### src/rtl/ttt_pkg.sv
// TTT sequencer shared types: processor opcodes, FSM states,
// and the host-command legality check.
package ttt_pkg;

  typedef enum logic [3:0] {
    OP_ADD_GOOD  = 4'h0,
    OP_ADD_BAD   = 4'h1,
    OP_REG_2     = 4'h2,
    OP_REG_3     = 4'h3,
    OP_REG_4     = 4'h4,
    OP_REG_5     = 4'h5,
    OP_REG_6     = 4'h6,
    OP_REG_7     = 4'h7,
    OP_TALLY     = 4'h8,
    OP_COUNTDOWN = 4'h9,
    OP_SET_GTHR  = 4'hA,
    OP_GET_GTHR  = 4'hB,
    OP_SET_BTHR  = 4'hC,
    OP_GET_BTHR  = 4'hD,
    OP_SET_DUR   = 4'hE,
    OP_GET_DUR   = 4'hF
  } instr_e;

  typedef enum logic [3:0] {
    IDLE,
    S_GOOD,
    S_BAD,
    S_TALLY,
    S_SMP_T,
    S_COUNT,
    S_SMP_C,
    C_ISSUE,
    C_CAPT,
    C_RSP
  } seq_state_e;

  // Step micro-ops are reserved for the step FSM.
  function automatic logic is_legal_cmd(input logic [3:0] op);
    logic ok;
    ok = 1'b1;
    unique case (1'b1)
      op == OP_ADD_GOOD:  ok = 1'b0;
      op == OP_ADD_BAD:   ok = 1'b0;
      op == OP_TALLY:     ok = 1'b0;
      op == OP_COUNTDOWN: ok = 1'b0;
      default:            ok = 1'b1;
    endcase
    return ok;
  endfunction

endpackage

### src/rtl/ttt_reset_stretch.sv
// Processor reset generator: asserts with reset_n, releases
// CYCLES clocks after reset_n rises.
module ttt_reset_stretch #(
  parameter int CYCLES = 2
) (
  input  logic clock,
  input  logic reset_n,
  output logic proc_reset
);

  localparam int CW = $clog2(CYCLES + 1);

  logic [CW-1:0] cnt;

  always_ff @(posedge clock or negedge reset_n) begin
    if (!reset_n) begin
      cnt        <= '0;
      proc_reset <= 1'b1;
    end else if (proc_reset) begin
      cnt <= cnt + 1'b1;
      if (cnt == CW'(CYCLES - 1))
        proc_reset <= 1'b0;
    end
  end

endmodule

### src/rtl/ttt_sequencer.sv
// TTT processor control initiator: per-step micro-op sequences,
// host register commands and condensed start/stop events.
import ttt_pkg::*;

module ttt_sequencer #(
  parameter int NEW_TOKEN_BITS    = 4,
  parameter int DATA_BITS         = 8,
  parameter int INSTRUCTION_BITS  = 4,
  parameter int PROC_RESET_CYCLES = 2,
  parameter int STEP_COUNT_BITS   = 16
) (
  input  logic                        clock,
  input  logic                        reset_n,
  input  logic                        step_valid,
  output logic                        step_ready,
  input  logic [NEW_TOKEN_BITS-1:0]   step_good,
  input  logic [NEW_TOKEN_BITS-1:0]   step_bad,
  input  logic                        cmd_valid,
  output logic                        cmd_ready,
  input  logic [INSTRUCTION_BITS-1:0] cmd_op,
  input  logic [DATA_BITS-1:0]        cmd_data,
  output logic                        rsp_valid,
  input  logic                        rsp_ready,
  output logic [DATA_BITS-1:0]        rsp_data,
  output logic                        rsp_err,
  output logic                        evt_start,
  output logic                        evt_stop,
  output logic                        step_done,
  output logic [STEP_COUNT_BITS-1:0]  step_count,
  output logic                        proc_reset,
  output logic                        proc_enable,
  output logic [INSTRUCTION_BITS-1:0] proc_instruction,
  output logic [NEW_TOKEN_BITS-1:0]   proc_good_tokens,
  output logic [NEW_TOKEN_BITS-1:0]   proc_bad_tokens,
  output logic [DATA_BITS-1:0]        proc_data_in,
  input  logic [DATA_BITS-1:0]        proc_data_out,
  input  logic                        proc_token_start,
  input  logic                        proc_token_stop
);

  localparam int IB = INSTRUCTION_BITS;

  seq_state_e state;
  logic       start_t;
  logic       stop_t;
  logic       step_go;
  logic       cmd_go;

  ttt_reset_stretch #(
    .CYCLES(PROC_RESET_CYCLES)
  ) u_rst (
    .clock     (clock),
    .reset_n   (reset_n),
    .proc_reset(proc_reset)
  );

  assign step_ready = (state == IDLE) && !proc_reset;
  assign cmd_ready  = step_ready && !step_valid;
  assign step_go    = step_valid && step_ready;
  assign cmd_go     = cmd_valid && cmd_ready;

  always_ff @(posedge clock or negedge reset_n) begin
    if (!reset_n) begin
      state            <= IDLE;
      start_t          <= 1'b0;
      stop_t           <= 1'b0;
      rsp_valid        <= 1'b0;
      rsp_data         <= '0;
      rsp_err          <= 1'b0;
      evt_start        <= 1'b0;
      evt_stop         <= 1'b0;
      step_done        <= 1'b0;
      step_count       <= '0;
      proc_enable      <= 1'b0;
      proc_instruction <= '0;
      proc_good_tokens <= '0;
      proc_bad_tokens  <= '0;
      proc_data_in     <= '0;
    end else begin
      proc_enable      <= 1'b0;
      proc_instruction <= '0;
      step_done        <= 1'b0;
      evt_start        <= 1'b0;
      evt_stop         <= 1'b0;
      unique case (state)
        IDLE: begin
          unique case (1'b1)
            step_go: begin
              proc_good_tokens <= step_good;
              proc_bad_tokens  <= step_bad;
              proc_enable      <= 1'b1;
              proc_instruction <= IB'(OP_ADD_GOOD);
              state            <= S_GOOD;
            end
            cmd_go: begin
              proc_data_in <= cmd_data;
              if (is_legal_cmd(4'(cmd_op))) begin
                proc_enable      <= 1'b1;
                proc_instruction <= cmd_op;
                state            <= C_ISSUE;
              end else begin
                rsp_valid <= 1'b1;
                rsp_err   <= 1'b1;
                rsp_data  <= '0;
                state     <= C_RSP;
              end
            end
            default: ;
          endcase
        end
        S_GOOD: begin
          proc_enable      <= 1'b1;
          proc_instruction <= IB'(OP_ADD_BAD);
          state            <= S_BAD;
        end
        S_BAD: begin
          proc_enable      <= 1'b1;
          proc_instruction <= IB'(OP_TALLY);
          state            <= S_TALLY;
        end
        S_TALLY: state <= S_SMP_T;
        S_SMP_T: begin
          start_t          <= proc_token_start;
          stop_t           <= proc_token_stop;
          proc_enable      <= 1'b1;
          proc_instruction <= IB'(OP_COUNTDOWN);
          state            <= S_COUNT;
        end
        S_COUNT: state <= S_SMP_C;
        S_SMP_C: begin
          // A stop flag still held from TALLY must not count twice.
          evt_start  <= start_t;
          evt_stop   <= stop_t | (proc_token_stop & ~stop_t);
          step_done  <= 1'b1;
          step_count <= step_count + 1'b1;
          state      <= IDLE;
        end
        C_ISSUE: state <= C_CAPT;
        C_CAPT: begin
          rsp_data  <= proc_data_out;
          rsp_err   <= 1'b0;
          rsp_valid <= 1'b1;
          state     <= C_RSP;
        end
        C_RSP: begin
          if (rsp_ready) begin
            rsp_valid <= 1'b0;
            state     <= IDLE;
          end
        end
        default: state <= IDLE;
      endcase
    end
  end

endmodule

### config.mk
export PLATFORM = ihp-sg13g2
export DESIGN_NAME = ttt_sequencer
export DESIGN_NICKNAME = d
export VERILOG_FILES = /design/src/rtl/ttt_pkg.sv /design/src/rtl/ttt_reset_stretch.sv /design/src/rtl/ttt_sequencer.sv
export SDC_FILE = /design/constraint.sdc
export NUM_CORES = 1
export LEC_CHECK = 0
export BUFFER_PORTS_ARGS = -buffer_cell sg13g2_buf_2
export CAP_MARGIN = 30
export CELL_PAD_IN_SITES_DETAIL_PLACEMENT = 1
export CELL_PAD_IN_SITES_GLOBAL_PLACEMENT = 2
export CORE_MARGIN = 24
export CORE_UTILIZATION = 37
export CTS_CLUSTER_SIZE = 8
export DETAILED_ROUTE_END_ITERATION = 7
export PLACE_DENSITY = 0.93
export SLEW_MARGIN = 20
export SYNTH_ARGS = -nofsm -noshare
export SYNTH_HDL_FRONTEND = slang
export SYNTH_HIERARCHICAL = 1
export SYNTH_SLANG_ARGS = --single-unit
export TNS_END_PERCENT = 1
### constraint.sdc
create_clock -name clock -period 1.67 [get_ports clock]
set_clock_uncertainty 0.05 [all_clocks]
set_input_delay 0.167 -clock clock [delete_from_list [all_inputs] [get_ports clock]]
set_output_delay 0.167 -clock clock [all_outputs]
set_load 0.05 [all_outputs]
==> impl_results.md, run 1 <==
* Routed Antenna Nets at 0
* CTS tree: built
* Share of layout cells above drive strength 1 at 0.302
* Max FO, Critical Path at 8
* Worst EP required at 1.45 ns
* First-pass GRT wire length at 17,100 um
* Endpoints failing setup at 0
* Row count at 28
* CP Cell Sequence: buf_1 > or3_2 > nor3_2 > and2_1 > buf_2
* RSZ-0062 raised after global routing: no
* Vias in the first global route at 2,263
* WP data arrival at between 1 and 1.5 ns
* Share of the synthesized area in the top cell type at 0.631
* Filler Cell Count at 743
* Fin. max-slew vios at 0
* Ys flop type: dfrbpq_1
* Most instantiated cells after synthesis: dfrbpq_1 (59), mux2_1 (18), inv_1 (14), a21o_1 (11), and2_1 (11)
* Avg WL per Cell at ~31 um
* Fin cells at 368
* Die Ht at about 160 um
* Crit path largest cell delay at 0.23 ns
* Synth warn at 4
* Yosys top cell by area: dfrbpq_1
* CTS Buf Count at 17
* Die footprint at 0.0254 mm^2
* Syn nets at about 250
* Initial antenna violation count at 0
* Register area share after synthesis at 0.631
* Critical path's slowest cell: or3_2
* Bufs on Longest Clock Path at 2
* Tot GR Track Use at 0.0623
* Synthesized area at roughly 0.0046 mm^2
* Routed vias at 2,035
* Levels on crit path at 5
* Postcts setup bufs at 0
* Hold Path Depth at 3
* Crit share post-route at 0.901
* Core region area at 0.0117 mm^2
* Routed WL at 11,300 um
* Endpoints failing hold at 0
* Tmin final at 1.50 ns
* Setup TNS at 0 ns
* Pre-antenna DRT Iters at 4
* DP HPWL at 7890 um
* Placer congestion estimate at about 0.52
* Htree depth at 4
* Startpoint types: flip-flop
* Pin count of the biggest net entering global routing at 17
* Reg2Reg Depth at 5
* Final net count at 400
* Worst-skew pair later-pin latency at 0.33 ns
* Tapcells at 0
* Reg area at 0.00289 mm^2
* Worst slew pin tran at between 0.2 and 0.3 ns
* Fmax at 665 MHz
* Starting Density at 0.390
* Buffers on Ports at 87
* Cell count after synthesis at 211
* WS Path Type: reg2out
* Vias per cell at 5.53
* Max-fanout violation count at 1
* Root buf cell: buf_4
* VDD IR-drop max at 0.00767 V
* Area Overhead vs Synth at 39.7%
* Buf/Inv on CP at 2
* Max Cap Viol at 0
* Count of different cell masters after synthesis at 28
* CTS sink cnt at slightly below 60
* CP top delay family: simple AND/OR/NAND/NOR gates
* Width of the chip at 159 um
* Status: complete, but fails checks
* Drt drc at 0
* Worst hold path class: in2reg
* Top cells by area, synth: dfrbpq_1 (63%), mux2_1 (7.1%), xor2_1 (3.2%), a21o_1 (3.0%), xnor2_1 (2.5%)
* Multi-input gate area at 0.00150 mm^2
* Clk pin slew, worst setup/hold paths at 0.03 ns
* N_diodes at 0
* Power per cell area at 905 mW/mm^2
* Leak Pwr at 350 nW
* Cts hold-fix bufs at 33
* Top-count cell post-synth: dfrbpq_1
* Violated checks: max-fanout violations
* GRT Residual Overflow at 0
* Synth Register Bits at 59
* Cell total after placement at 312
* Slew margin rel. at 0.891
* Initial DRC count at 118
* Post-CTS sizing at 0
* Io pins at 88
* Crit end category: output port
* Syn avg cell area at 21.7 um^2
-- routing by layer --
layer | part of all wire | routed length, um | up-vias | GRT usage
Metal4 | 0.0067 | 75 | 0 | 0
Metal2 | 0.57 | 6470 | 937 | 0.164
Metal1 | - | - | 1080 | -
Metal5 | 0 | 0 | - | 0
Metal3 | 0.42 | 4710 | 18 | 0.0932
-- sequential cells by signal, summed over array words and instances (netlist names) --
signal	count
step_count	16
proc_data_in	8
rsp_data	8
proc_bad_tokens	4
proc_good_tokens	4
proc_instruction	4
state	4
u_rst/cnt	2
evt_start	1
evt_stop	1
proc_enable	1
rsp_err	1
rsp_valid	1
start_t	1
step_done	1
stop_t	1
u_rst/proc_reset	1
-- cell families after synthesis --
group / count (synthesis) / share of synthesized area
XOR/XNOR: 18 / 0.0570
multiplexers: 18 / 0.0713
AO/OA/AOI/OAI: 24 / 0.0574
buffers and inverters: 23 / 0.0412
flip-flops: 59 / 0.631
AND/OR/NAND/NOR: 69 / 0.142
-- worst register-to-register path, stage delays in order (launching register included) --
cell,delay [ns]
dfrbpq_1,0.21
or2_2,0.16
nor2_1,0.16
nand4_1,0.24
nor2_1,0.10
dlygate4sd3_1,0.38
-- power breakdown --
group,switching [mW],total [mW],internal (mW)
logic,1.20,1.85,0.644
clock network,0.413,1.14,0.729
registers,0.202,2.80,2.60
-- metrics by stage --
step / hold slack [ns] / util / power (mW) / worst slack (ns) / cell area (um^2)
global route: 0.00495 / 0.545 / 6.05 / 0.0666 / 6400
detailed placement: 0.219 / 0.462 / 4.62 / 0.363 / 5430
floorplan: 0.201 / - / 4.07 / 0.372 / 4580
finish: 0.0211 / 0.545 / 5.79 / 0.166 / 6400
global placement: 0.215 / 0.462 / 4.58 / 0.433 / 5430
CTS: 0.00141 / 0.544 / 5.83 / 0.143 / 6380
-- final cells by class --
cell class | count | area share
clock buffers | 17 | 0.0612
clock inverters | 5 | 0.00425
inverters | 14 | 0.0119
multi-input cells | 129 | 0.235
flip-flops and latches | 59 | 0.452
repair buffers | 144 | 0.236
-- path summary, 6_finish.rpt --
kind / slack [ns] / startpoint / end
worst min register to register: 0.23 / start_t / evt_start
worst max register to register: 0.26 / state[1] / proc_instruction[2]
min in group asynchronous: 0.40 / reset_n / rsp_err
worst max-delay path: 0.17 / state[1] / cmd_ready
max in group asynchronous: 0.65 / reset_n / step_done
worst min-delay path: 0.02 / proc_data_out[2] / rsp_data[2]
-- cell usage in the layout (no fill, tap or decap), drive strengths merged, types with 10 or more instances in the layout --
cell type / n
a21o: 11
and2: 12
buf: 127
dfrbpq: 59
dlygate4sd3: 34
inv: 19
mux2: 18
nand2: 10
nor2: 10
xor2: 10
(Power assumes the default switching activity.)
==> run 2: changes to the inputs <==
==> config.mk (replaced) <==
export PLATFORM = ihp-sg13g2
export DESIGN_NAME = ttt_sequencer
export DESIGN_NICKNAME = d
export VERILOG_FILES = /design/src/rtl/ttt_pkg.sv /design/src/rtl/ttt_reset_stretch.sv /design/src/rtl/ttt_sequencer.sv
export SDC_FILE = /design/constraint.sdc
export NUM_CORES = 1
export LEC_CHECK = 0
export BUFFER_PORTS_ARGS = -buffer_cell sg13g2_buf_4
export CAP_MARGIN = 30
export CELL_PAD_IN_SITES_DETAIL_PLACEMENT = 1
export CELL_PAD_IN_SITES_GLOBAL_PLACEMENT = 2
export CORE_MARGIN = 24
export CORE_UTILIZATION = 38
export CTS_CLUSTER_SIZE = 8
export DETAILED_ROUTE_END_ITERATION = 7
export PLACE_DENSITY = 0.94
export SLEW_MARGIN = 20
export SYNTH_ARGS = -nofsm -noshare
export SYNTH_HDL_FRONTEND = slang
export SYNTH_SLANG_ARGS = --single-unit
export TNS_END_PERCENT = 1
==> impl_results.md, run 2 <==
* Postcts setup bufs at 0
* Register area share after synthesis at 0.630
* CP top delay family: simple AND/OR/NAND/NOR gates
* Starting Density at 0.396
* Drt drc at 0
* Htree depth at 4
* Setup TNS at 0 ns
* N_diodes at 0
* Routed vias at 1,883
* Register-to-register setup slack at ~0.32 ns
* VDD IR-drop max at between 0.006 and 0.007 V
* Synthesized area at 0.00458 mm^2
* Cell count after synthesis at 204
* First-pass GRT wire length at 15,800 um
* Share of the synthesized area in the top cell type at 0.630
* Top-count cell post-synth: dfrbpq_1
* Area Overhead vs Synth at 46.8%
* Startpoint types: flip-flop
* Buffers on Ports at 87
* CTS sink cnt at ~60
* Slew margin rel. at 0.859
* Final net count at 381
* Seq pwr share at 0.474
* Top cells by area, synth: dfrbpq_1 (63%), mux2_1 (7.1%), xnor2_1 (5.1%), and2_1 (3.0%), a21o_1 (2.5%)
* Status: complete, but fails checks
* Sw Ratio at 0.298
* Share of layout cells above drive strength 1 at 0.315
* WS Path Type: reg2out
* Clk pin slew, worst setup/hold paths at 0.03 ns
* Endpoints failing hold at 0
* Avg WL per Cell at 29.7 um
* Count of different cell masters after synthesis at 26
* Initial antenna violation count at 0
* Largest Register: step_count
* Worst-skew pair later-pin latency at 0.33 ns
* Worst hold path class: in2reg
* Max-fanout violation count at 1
* Tapcells at 0
* Pre-antenna DRT Iters at 4
* Sw power at ~1.7 mW
* Syn avg cell area at 22.5 um^2
* Pin count of the biggest net entering global routing at 17
* Crit share post-route at 0.838
* Violated checks: max-fanout violations
* Most instantiated cells after synthesis: dfrbpq_1 (59), mux2_1 (18), xnor2_1 (16), and2_1 (15), o21ai_1 (12)
* Min Hold Slack at 0.0316 ns
* Most common cell after layout, fill and taps aside: buf_4
* Yosys top cell by area: dfrbpq_1
* Tmin final at about 1.4 ns
* Bufs on Longest Clock Path at 2
* Clk pwr share at 0.194
* Die Ht at approximately 160 um
* Tot GR Track Use at 0.0601
* Width of the chip at 158 um
* CTS tree: built
* Worst EP required at approximately 1.5 ns
* Fin. max-slew vios at 0
* Logic pwr share at 0.332
* Max Cap Viol at 0
* Core region area at 0.0116 mm^2
* Fmax at between 700 and 800 MHz
* GRT Residual Overflow at 0
* Crit path largest cell delay at 0.24 ns
* RSZ-0062 raised after global routing: no
* Initial DRC count at 52
* Pint at 4.09 mW
* Biggest registers after layout: step_count (16), proc_data_in (8), rsp_data (8)
* Critical path's slowest cell: dfrbpq_1
* Synth warn at 1
* Post-CTS sizing at 0
* Vias in the first global route at 2,126
* Die footprint at 0.0249 mm^2
* Syn nets at between 200 and 250
* Buf/Inv on CP at 2
* Synth Register Bits at 59
* Placer congestion estimate at 0.535
* Routed WL at between 10,000 and 15,000 um
* Vias per cell at 5.40
* Routed Antenna Nets at 0
* Worst slew pin tran at ~0.35 ns
* CTS Buf Count at 17
* DP HPWL at approximately 7900 um
* Leak Pwr at 340 nW
* Max reg flops at 16
* Root buf cell: buf_4
* WP data arrival at 1.18 ns
* Io pins at 88
* Most frequent cells in the layout: buf_4 (88), dfrbpq_1 (59), dlygate4sd3_1 (30)
* Crit end category: output port
* CP Cell Sequence: inv_1 > nor4_2 > nor2b_1 > buf_4
* Max FO, Critical Path at 6
* Endpoints failing setup at 0
* Row count at 28
* Ys flop type: dfrbpq_1
* Power per cell area at 866 mW/mm^2
==> run 2: kinds of logic after synthesis <==
group / synth area share
AO/OA/AOI/OAI: 0.0546
flip-flops: 0.630
multiplexers: 0.0712
XOR/XNOR: 0.0633
buffers and inverters: 0.0427
AND/OR/NAND/NOR: 0.138
==> run 2: worst paths after layout <==
kind,from,to,cells past startpoint
worst min-delay path,proc_data_out[7],rsp_data[7],3
worst max register to register,u_rst.proc_reset,proc_data_in[1],4
min in group asynchronous,reset_n,proc_data_in[3],2
worst max-delay path,u_rst.proc_reset,cmd_ready,4
worst min register to register,start_t,evt_start,1
max in group asynchronous,reset_n,rsp_data[5],4
==> run 2: layout make-up <==
class / count / area, um^2
Clock buffer: 17 / 392
Multi-Input combinational cell: 126 / 1500
Sequential cell: 59 / 2890
Inverter: 9 / 49.0
Fill cell: 669 / 4850
Timing Repair Buffer: 133 / 1870
Clock inverter: 5 / 27.2
==> run 2: power groups by stage <==
stage / sequential (mW) / combinational (mW) / clock, mW
finish: 2.76 / 1.94 / 1.13
global route: 2.81 / 2.07 / 1.23
CTS: 2.76 / 1.95 / 1.15
detailed placement: 2.77 / 1.91 / 0
global placement: 2.76 / 1.87 / 0
floorplan: 3.34 / 0.667 / 0
==> run 2: metrics by stage <==
| stage | power [mW] | cell area, um^2 | setup WS [ns] | util | std cells |
|---|---|---|---|---|---|
| floorplan | 4.00 | 4580 | 0.122 | - | 204 |
| global placement | 4.63 | 5820 | 0.385 | 0.503 | 297 |
| detailed placement | 4.68 | 5820 | 0.342 | 0.503 | 297 |
| CTS | 5.86 | 6660 | 0.244 | 0.575 | 345 |
| global route | 6.11 | 6730 | 0.141 | 0.581 | 349 |
| finish | 5.82 | 6730 | 0.270 | 0.581 | 349 |
==> run 2: repair_timing <==
action / 4_1_cts / 5_1_grt
endpoints found under the setup margin: 0 / 0
hold buffers: 26 / 4
endpoints found under the hold margin: 27 / 4
==> run 2: tightest hold or removal path, stage by stage <==
cell and delay, ns:
buf_4 0.06, and2_1 0.06, a21o_1 0.08
==> run 2: routing by layer <==
layer	wire length (um)	track usage	vias to the layer above
Metal5	0	0	-
Metal4	115	0	0
Metal3	4790	0.0990	8
Metal2	5480	0.147	847
Metal1	-	-	1028
